$ cat src/rtl/lc3_pkg.sv
// lc3_pkg: shared opcode constants, memory-phase encoding and instruction
// classification helpers for the LC3 pipeline controller.
package lc3_pkg;

  localparam logic [3:0] OP_BR  = 4'b0000;
  localparam logic [3:0] OP_ADD = 4'b0001;
  localparam logic [3:0] OP_LD  = 4'b0010;
  localparam logic [3:0] OP_ST  = 4'b0011;
  localparam logic [3:0] OP_AND = 4'b0101;
  localparam logic [3:0] OP_LDR = 4'b0110;
  localparam logic [3:0] OP_STR = 4'b0111;
  localparam logic [3:0] OP_NOT = 4'b1001;
  localparam logic [3:0] OP_LDI = 4'b1010;
  localparam logic [3:0] OP_STI = 4'b1011;
  localparam logic [3:0] OP_JMP = 4'b1100;
  localparam logic [3:0] OP_LEA = 4'b1110;

  // Encoding is visible on the mem_state port.
  typedef enum logic [1:0] {
    RD     = 2'd0,
    RD_IND = 2'd1,
    WR     = 2'd2,
    IDLE   = 2'd3
  } mem_state_t;

  function automatic logic is_load(input logic [3:0] op);
    return (op == OP_LD) || (op == OP_LDR) || (op == OP_LDI);
  endfunction

  function automatic logic is_store(input logic [3:0] op);
    return (op == OP_ST) || (op == OP_STR) || (op == OP_STI);
  endfunction

  function automatic logic is_ctrl(input logic [3:0] op);
    return (op == OP_BR) || (op == OP_JMP);
  endfunction

endpackage

$ cat src/rtl/lc3_mem_fsm.sv
// lc3_mem_fsm: data-memory phase sequencer.
//   clk, rst       : clock, synchronous active-high reset
//   start          : execute stage is issuing the instruction this cycle
//   op             : opcode of the instruction in execute
//   complete_data  : data memory finished the current access
//   mem_state      : current phase (0 RD, 1 RD_IND, 2 WR, 3 IDLE)
//   mem_stall      : a memory phase is in progress
//   ld_done        : final read of a load completes this cycle
module lc3_mem_fsm
  import lc3_pkg::*;
(
  input  logic       clk,
  input  logic       rst,
  input  logic       start,
  input  logic [3:0] op,
  input  logic       complete_data,
  output logic [1:0] mem_state,
  output logic       mem_stall,
  output logic       ld_done
);

  mem_state_t state;
  logic       ind_store;  // indirect access finishes with a write (STI)

  always_ff @(posedge clk) begin
    if (rst) begin
      state     <= IDLE;
      ind_store <= 1'b0;
    end else begin
      case (state)
        IDLE: begin
          if (start) begin
            ind_store <= (op == OP_STI);
            if (op == OP_LDI || op == OP_STI) state <= RD_IND;
            else if (is_load(op))             state <= RD;
            else if (is_store(op))            state <= WR;
          end
        end
        RD_IND:  if (complete_data) state <= ind_store ? WR : RD;
        RD, WR:  if (complete_data) state <= IDLE;
        default: state <= IDLE;
      endcase
    end
  end

  assign mem_state = state;
  assign mem_stall = (state != IDLE);
  assign ld_done   = (state == RD) && complete_data;

endmodule

$ cat src/rtl/lc3_controller.sv
// lc3_controller: LC3 pipeline sequencer. Produces per-stage enables,
// inserts control-flow and memory bubbles and resolves branches.
//   clk, rst          : clock, synchronous active-high reset
//   Imem_dout         : instruction word seen in the fetch cycle
//   IR_Exec           : instruction in the execute stage
//   NZP               : condition codes from writeback
//   complete_data     : data memory access done
//   enable_updatePC   : PC update strobe
//   enable_fetch      : instruction memory read enable
//   enable_decode     : decode stage enable
//   enable_execute    : execute stage enable
//   enable_writeback  : register file write enable
//   br_taken          : fetch selects taddr instead of npc
//   mem_state         : memory phase (0 RD, 1 RD_IND, 2 WR, 3 IDLE)
module lc3_controller
  import lc3_pkg::*;
#(
  parameter int unsigned RESET_STALL = 1
) (
  input  logic        clk,
  input  logic        rst,
  input  logic [15:0] Imem_dout,
  input  logic [15:0] IR_Exec,
  input  logic [2:0]  NZP,
  input  logic        complete_data,
  output logic        enable_updatePC,
  output logic        enable_fetch,
  output logic        enable_decode,
  output logic        enable_execute,
  output logic        enable_writeback,
  output logic        br_taken,
  output logic [1:0]  mem_state
);

  // v[3]=F, v[2]=D, v[1]=E, v[0]=W
  logic [3:0]  v;
  logic [1:0]  ctrl_cnt;
  logic [15:0] rs_cnt;

  logic [3:0] op_f, op_e;
  logic       mem_stall, ld_done, mem_start;
  logic       fetch_ok, resolve;
  logic       unused_bits;

  assign op_f        = Imem_dout[15:12];
  assign op_e        = IR_Exec[15:12];
  assign unused_bits = ^{Imem_dout[11:0], IR_Exec[8:0]};

  assign resolve   = (ctrl_cnt == 2'd1) && !mem_stall;
  assign fetch_ok  = v[3] && !mem_stall && (ctrl_cnt == 2'd0);

  assign enable_fetch     = fetch_ok;
  assign enable_updatePC  = fetch_ok || resolve;
  assign enable_decode    = v[2] && !mem_stall;
  assign enable_execute   = v[1] && !mem_stall;
  assign enable_writeback = mem_stall ? ld_done : v[0];
  assign br_taken         = resolve &&
                            ((op_e == OP_JMP) ||
                             ((op_e == OP_BR) && |(NZP & IR_Exec[11:9])));

  assign mem_start = enable_execute && (is_load(op_e) || is_store(op_e));

  always_ff @(posedge clk) begin
    if (rst) begin
      v        <= {(RESET_STALL == 0), 3'b000};
      ctrl_cnt <= '0;
      rs_cnt   <= 16'(RESET_STALL);
    end else begin
      if (rs_cnt != '0) rs_cnt <= rs_cnt - 16'd1;
      if (rs_cnt <= 16'd1) v[3] <= 1'b1;
      if (!mem_stall) begin
        v[2] <= fetch_ok;
        v[1] <= v[2];
        // A memory op retires through ld_done, not the normal writeback slot.
        v[0] <= v[1] && !mem_start;
        if (fetch_ok && is_ctrl(op_f)) ctrl_cnt <= 2'd3;
        else if (ctrl_cnt != '0)       ctrl_cnt <= ctrl_cnt - 2'd1;
      end
    end
  end

  lc3_mem_fsm u_mem_fsm (
    .clk           (clk),
    .rst           (rst),
    .start         (mem_start),
    .op            (op_e),
    .complete_data (complete_data),
    .mem_state     (mem_state),
    .mem_stall     (mem_stall),
    .ld_done       (ld_done)
  );

endmodule

$ cat config.mk
export PLATFORM = asap7
export DESIGN_NAME = lc3_controller
export DESIGN_NICKNAME = d
export VERILOG_FILES = /design/src/rtl/lc3_pkg.sv /design/src/rtl/lc3_mem_fsm.sv /design/src/rtl/lc3_controller.sv
export SDC_FILE = /design/constraint.sdc
export NUM_CORES = 1
export LEC_CHECK = 0
export BUFFER_PORTS_ARGS = -buffer_cell BUFx3_ASAP7_75t_R
export CAP_MARGIN = 10
export CORE_MARGIN = 1.2
export CORE_UTILIZATION = 30
export CORNER = BC
export CTS_BUF_LIST = BUFx4_ASAP7_75t_R
export DETAILED_ROUTE_END_ITERATION = 7
export MAX_ROUTING_LAYER = M5
export SLEW_MARGIN = 20
export SYNTH_ARGS = -nofsm -noshare
export SYNTH_HDL_FRONTEND = slang
export SYNTH_SLANG_ARGS = --single-unit
export TNS_END_PERCENT = 20
$ cat constraint.sdc
# times in ps, capacitances in fF
create_clock -name clk -period 471 [get_ports clk]
set_input_delay 47.1 -clock clk [delete_from_list [all_inputs] [get_ports clk]]
set_output_delay 47.1 -clock clk [all_outputs]
set_load 0.5 [all_outputs]
==> metrics, run 1 <==
post-synthesis cell type count 27; detailed-placement wirelength estimate 268 µm; width of the chip 10.7 µm; hold violation total from the final report 0; Hold/Removal Path Class in -> reg; growth of design area from synthesis to finish 16.6%; hold buffers post-CTS 0; total gr overflow 0; height of the die ~11 µm; worst slew margin relative to its limit 77.5%; area fraction in and, or, nand and nor cells after synthesis approximately a third; Antenna Violating Nets Remaining 0; number of buffers added by the clock tree synthesis step 3; share of total power in combinational logic between 40% and 50%; shortest clock period the worst path allows after layout 231 ps; post-synthesis adder-cell area fraction 0%; root buffer selected by CTS BUFx4; setup repair after global routing missed its margin false; type of the worst setup path reg -> out; Fmax achieved roughly 4300 MHz; Starting Density 30.9%; arrival time at the worst endpoint 184 ps; switching power summed over all nets 0.000111 W; number of instances in the synthesized netlist 166; routability congestion estimate from global placement 0.591; Post-CTS Resized 0; routed wire length between 300 and 400 µm; via density per instance 5.98; reg-to-reg critical path startpoint rs_cnt[1]; Max stage delay cell, worst path DFFHQNx1; fraction of the mapped netlist area in compound gates 22.6%; buffers plus inverters on the worst setup path 1; crit end category output pin; endpoint of the most critical setup path br_taken; aggregate global-route resource usage 5.07%; number of cells on the worst reg-to-reg path 4; maximum clock insertion buffer count 2; CTS H-Tree Depth 1; outcome complete, no violations; average instance area after synthesis around 0.12 µm²; worst-case register-to-register setup slack 275 ps; endpoint of the worst register-to-register path rs_cnt[10]; Util after Layout 36.0%; worst clock skew on the final layout 2.20 ps; cells along the critical path OR2x2, OR5x1, AOI21x1, BUFx3; CP max stage delay 52 ps; vias in the first global route 1431; portion of synthesized cell area occupied by the leading cell type 35.2%; Clock Sinks 25; post-synthesis cell type with the largest combined area DFFHQNx1; total core area 66.9 µm²; insertion delay to the later sink of the worst-skew pair 40 ps; pin count of the biggest net entering global routing 19; final setup violating endpoints 0; number of detailed-routing iterations run before antenna repair 2; number of setup buffers added after CTS 0; count of standard-cell rows 30; number of storage elements in the synthesis netlist 25; sequential group share of total power 38.6%; count of buffers from port buffering 24; startpoint type of the worst setup path flip-flop; maximum net fanout on the critical path 7; portion of the post-synthesis area used by sequential elements 35.2%; fraction of layout instances using a drive strength above 1 32.3%; CTS clock-pin slew for the worst setup and hold paths 19 ps; switching share of power 37.0%; post-route clock period utilization between 40 and 50%; pin slew with the least headroom to its limit roughly 72 ps; post-DR wirelength/cell about 1.4 µm; Stages on worst setup path 4; Pleak 15.5 nW; Total Die Area between 100 and 150 µm²; synthesized-area fraction occupied by xor and xnor cells 1.55%; detailed router's first-iteration violation count 48; source of the worst hold timing path rst; first-pass GRT wire length 587 µm; power per standard cell area 12400 mW/mm²; via count of the routed design 1472; main area contributors after synthesis DFFHQNx1, OA21x2, AOI21x1; number of nets in the layout 225; cell-internal power 0.000189 W; Total Neg Setup Slack 0 ps; Slew Limit Fails 0; synthesized cell area 20.7 µm²; main combinational cell family by area after synthesis simple AND/OR/NAND/NOR gates; Final Total Pwr 0.000300 W; Ant. Diodes 0; synth warn 1; syn nets about 200; endpoint required time on the critical path about 420 ps; number of max-capacitance violations reported 0; power share of the clock group 14.8%; DRC errors left 0; clock tree from TritonCTS done; gate family responsible for the most delay along the worst path simple AND/OR/NAND/NOR gates; worst IR drop on VDD ~0.0024 V; Ports 46; Critical Path Start u_mem_fsm.mem_state[0]
[metrics by stage]
| stage | cell area (µm²) | hold WS (ps) | worst slack (ps) | cells |
|---|---|---|---|---|
| after floorplan | 20.7 | 43.6 | 294 | 166 |
| after global placement | 23.7 | 44.3 | 272 | 242 |
| after detailed placement | 23.7 | 44.6 | 273 | 242 |
| after CTS | 24.1 | 26.2 | 239 | 246 |
| after global routing | 24.1 | 27.0 | 234 | 246 |
| final | 24.1 | 27.0 | 240 | 246 |
[cells in the final DEF, fill, tap and decap left out]
| cell type | n |
|---|---|
| AND2x2 | 5 |
| AND3x1 | 9 |
| AND4x1 | 5 |
| AND4x2 | 2 |
| AND5x1 | 3 |
| AND5x2 | 1 |
| AO21x1 | 11 |
| AO21x2 | 1 |
| AO222x2 | 1 |
| AO31x2 | 2 |
| AOI21x1 | 9 |
| BUFx3 | 24 |
| BUFx4 | 4 |
| DFFHQNx1 | 25 |
| INVx1 | 22 |
| NAND2x1 | 11 |
| NAND3x1 | 3 |
| NOR2x1 | 8 |
| OA211x2 | 2 |
| OA21x2 | 12 |
| OAI21x1 | 4 |
| OR2x2 | 4 |
| OR3x1 | 11 |
| OR4x1 | 3 |
| OR5x1 | 2 |
| XOR2x2 | 2 |
[worst min-delay path by stage]
stage                           end  slack, ps  cells past startpoint
after floorplan                v[0]         44                      2
after detailed placement       v[0]         45                      2
after CTS                 rs_cnt[6]         26                      2
final                     rs_cnt[6]         27                      2
after global routing      rs_cnt[6]         27                      2
after global placement         v[0]         44                      2
[sequential cells by signal, summed over array words and instances (netlist names)]
signal / cells
u_mem_fsm.mem_state: 2
ctrl_cnt: 2
rs_cnt: 16
v: 4
u_mem_fsm.ind_store: 1
[power by group through the flow]
stage,Sequential (W),Combinational (W),Clock [W]
4_1_cts,0.000116,0.000141,0.0000457
3_3_place_gp,0.000119,0.000140,0
3_5_place_dp,0.000119,0.000140,0
2_1_floorplan,0.000118,0.000137,0
5_1_grt,0.000117,0.000147,0.0000473
6_report,0.000116,0.000140,0.0000444
[cell type report]
class	instances	area, µm²
fill	356	42.8
timing repair buffer	24	2.10
multi-input combinational	111	11.6
clock buffer	4	0.408
sequential	25	7.29
inverter	22	0.962
tap	60	1.75
[logic make-up after synthesis]
logic type,after synthesis
simple gates,67
compound gates,42
buf+inv,30
flops,25
xor+xnor,2
[cells in the mapped netlist, drive strengths merged]
| library cell | n |
|---|---|
| AND2 | 5 |
| AND3 | 9 |
| AND4 | 7 |
| AND5 | 4 |
| AO21 | 12 |
| AO222 | 1 |
| AO31 | 2 |
| AOI21 | 9 |
| BUF | 8 |
| DFFHQN | 25 |
| INV | 22 |
| NAND2 | 11 |
| NAND3 | 3 |
| NOR2 | 8 |
| OA21 | 12 |
| OA211 | 2 |
| OAI21 | 4 |
| OR2 | 4 |
| OR3 | 11 |
| OR4 | 3 |
| OR5 | 2 |
| XOR2 | 2 |
[metal layers]
metal	wire length (µm)	up-vias	track usage [%]
M7	0	-	-
M6	0	0	-
M5	17	0	0.968
M4	17	23	1.65
M3	159	50	7.45
M2	157	782	8.87
M1	-	617	-
Note: power is estimated with default switching activity, not from simulation.
==> run 2: changes to the inputs <==
- ABC_AREA: default -> 1
- clock period: 471 -> 190 ps (I/O delays scaled with it)
==> metrics, run 2 <==
Starting Density 30.8% (-0.095 points); cell-internal power 0.000630 W (+230%); final non-filler cell total 277 (+13%); via density per instance 5.23 (-13%); outcome complete, no violations; maximum clock insertion buffer count 2 (unchanged); reg-to-reg critical path startpoint rs_cnt[1]; sequential group share of total power 31.2% (-7.4 points); routability congestion estimate from global placement 0.546 (-7.5%); detailed router's first-iteration violation count 12 (-75%); hold depth 4 (+2); Max stage delay cell, worst path DFFHQNx1; vias in the first global route 1460 (+2.0%); root buffer selected by CTS BUFx4; most common cell after layout, fill and taps aside BUFx3; number of detailed-routing iterations run before antenna repair 2 (unchanged); top cells by instance count after synthesis INVx1, DFFHQNx1, NAND2x1; Ant. Diodes 0 (unchanged); power share of the clock group 8.6% (-6.2 points); number of storage elements in the synthesis netlist 25 (unchanged); CTS H-Tree Depth 1 (unchanged); commonest register cell after synthesis DFFHQNx1; count of buffers from port buffering 24 (unchanged); most frequent cell after synthesis INVx1; DRC errors left 0 (unchanged); height of the die 10.9 µm (+2.2%); cells along the critical path NOR2x2, BUFx4f, AND2x2, AND3x1, BUFx3; arrival time at the worst endpoint 167 ps (-17 ps); main area contributors after synthesis DFFHQNx1, NAND2x1, NOR2x1; sink of the worst hold path u_mem_fsm.mem_state[1]; hold buffers post-CTS 0 (unchanged); startpoint type of the worst setup path flip-flop; register with the most flip-flops rs_cnt; number of cells on the worst reg-to-reg path 7 (+3); worst clock skew on the final layout 2.20 ps (-0.00447 ps); minimum hold slack 3.40 ps (-23.6 ps); pin slew with the least headroom to its limit 76.8 ps (+4.68 ps); Ports 46 (unchanged); post-placement cell count 271 (+12%); maximum net fanout on the critical path 4 (-3); pin count of the biggest net entering global routing 15 (-4); portion of synthesized cell area occupied by the leading cell type 33.3% (-1.9 points); switching power summed over all nets 0.000536 W (+380%); Filler Cell Count 376 (+5.6%); endpoint of the worst register-to-register path rs_cnt[13]; Clock Sinks 25 (unchanged); first-pass GRT wire length 624 µm (+6.3%); hold violation total from the final report 0 (unchanged); synth warn 1 (unchanged); max FFs per register 16 (unchanged); Total Die Area 120 µm² (+4.4%); aggregate global-route resource usage 5.01% (-0.056 points); setup repair after global routing missed its margin true; Post-Place Setup Slack 17.2 ps (-256 ps); multi-input combinational cell area 13.1 µm² (+13%); FFs w/ async S/R, synth 0% (unchanged); Hold/Removal Path Class in -> reg; width of the chip 10.9 µm (+2.2%); insertion delay to the later sink of the worst-skew pair 40 ps (about the same); Pleak 16.9 nW (+9.5%); final setup violating endpoints 0 (unchanged); gate family responsible for the most delay along the worst path simple AND/OR/NAND/NOR gates; top library cells by usage in the layout, fill and taps aside BUFx3, INVx1, DFFHQNx1; endpoint required time on the critical path 171 ps (-253 ps); number of nets in the layout 254 (+13%); total gr overflow 0 (unchanged); fin worst setup slack 3.74 ps (-236 ps); average instance area after synthesis 0.121 µm² (-3.1%); worst slew margin relative to its limit 76.0% (-1.5 points); type of the worst setup path reg -> out; routed wire length 354 µm (+0.85%); via count of the routed design 1449 (-1.6%); source of the worst hold timing path complete_data; number of max-capacitance violations reported 0 (unchanged); buffers plus inverters on the worst setup path 2 (+1); CTS clock-pin slew for the worst setup and hold paths 20 ps (about the same); post-DR wirelength/cell 1.28 µm (-10%); number of instances in the synthesized netlist 181 (+9.0%); clock tree from TritonCTS done; Antenna Violating Nets Remaining 0 (unchanged); largest registers rs_cnt x16, v x4; Fmax achieved roughly 5400 MHz; shortest clock period the worst path allows after layout 186 ps; CP max stage delay 46 ps (-5 ps); count of standard-cell rows 31 (+3.3%); crit end category output pin; power per standard cell area 43600 mW/mm² (+250%); worst IR drop on VDD 0.00899 V (+280%); total core area 71.0 µm² (+6.0%); worst-case register-to-register setup slack 17 ps (-258 ps); share of total power in combinational logic 60.2% (+14 points); portion of the post-synthesis area used by sequential elements 33.3% (-1.9 points); synthesized cell area 21.9 µm² (+5.7%); number of buffers added by the clock tree synthesis step 3 (unchanged); FF/Latch Area 7.29 µm² (unchanged); syn nets 219 (+7.4%); detailed-placement wirelength estimate 285 µm (+6.1%); post-synthesis cell type with the largest combined area DFFHQNx1; Slew Limit Fails 0 (unchanged); post-route clock period utilization between 90% and 100%; fraction of layout instances using a drive strength above 1 32.1% (-0.17 points); growth of design area from synthesis to finish 22.2%; post-synthesis cell type count 25 (-7.4%); switching share of power 45.9% (+9.0 points)
-- run 2: cell types whose count changed in the layout (fill, tap and decap cells not counted), sizes merged, moves of 3 or more --
cell	previous run	this run
NAND2	11	27
NOR2	8	23
INV	22	31
OR3	11	3
AND4	7	0
BUF	28	35
OA21	12	5
OAI21	4	10
AND2	5	10
AND5	4	0
AOI211	0	3
OR2	4	1
-- run 2: kinds of logic after synthesis --
| family | count (synthesis) | synth area share (%) |
|---|---|---|
| DFF | 25 | 33.3 |
| buffers and inverters | 32 | 6.73 |
| xor gates and xnor gates | 4 | 2.93 |
| AOI/OAI and AO/OA | 43 | 21.7 |
| and+or+nand+nor | 77 | 35.3 |
-- run 2: timing repair --
item,4_1_cts,5_1_grt
hold endpoints to repair,0,0
setup buffers,2,0
setup endpoints to repair,2,2
gates resized for setup,0,1
-- run 2: per-stage QoR --
step / total power (W) / cell area [µm²] / setup TNS [ps] / util (%)
5_1_grt: 0.00122 / 26.7 / -3.62 / 37.7
3_5_place_dp: 0.00108 / 26.2 / 0 / 36.9
4_1_cts: 0.00118 / 26.7 / 0 / 37.6
2_1_floorplan: 0.000986 / 21.9 / 0 / -
6_report: 0.00117 / 26.7 / 0 / 37.7
3_3_place_gp: 0.00107 / 26.2 / 0 / 36.9
-- run 2: how the worst max path moves through the flow --
stage	startpoint	cells past startpoint	to	slack, ps
detailed placement	rs_cnt[1]	7	rs_cnt[13]	17
global route	u_mem_fsm.mem_state[1]	5	br_taken	-2
CTS	u_mem_fsm.mem_state[1]	5	enable_fetch	2
global placement	rs_cnt[1]	7	rs_cnt[13]	17
finish	u_mem_fsm.mem_state[1]	5	enable_fetch	4
floorplan	rs_cnt[0]	6	rs_cnt[15]	22
-- run 2: power by group through the flow --
stage          Sequential, W  Clock, W  Combinational, W
2_1_floorplan       0.000375         0          0.000611
3_3_place_gp        0.000373         0          0.000702
3_5_place_dp        0.000373         0          0.000703
4_1_cts             0.000364  0.000104          0.000709
5_1_grt             0.000368  0.000109          0.000741
6_report            0.000364  0.000101          0.000702
-- run 2: worst register-to-register path, delay by kind of cell, from the launching register on --
family,cells,stage delay [ps]
AND/OR/NAND/NOR,6,104
flip-flops,1,51
AO/OA/AOI/OAI,1,9
-- run 2: layout make-up --
cell class / instances / share of cell area (%)
Sequential cell: 25 / 27.3
Timing Repair Buffer: 32 / 10.6
Inverter: 30 / 4.96
Multi-Input combinational cell: 124 / 49.0
Clock inverter: 1 / 0.218
Clock buffer: 3 / 1.15
Tap cell: 62 / 6.76
-- run 2: layer usage --
layer / share of wire [%] / global-route usage, % / wire [µm]
M5: 2.0 / 0.959 / 7
M2: 47 / 9.13 / 166
M6: 0 / - / 0
M7: 0 / - / 0
M3: 46 / 7.40 / 164
M4: 4.5 / 1.22 / 16
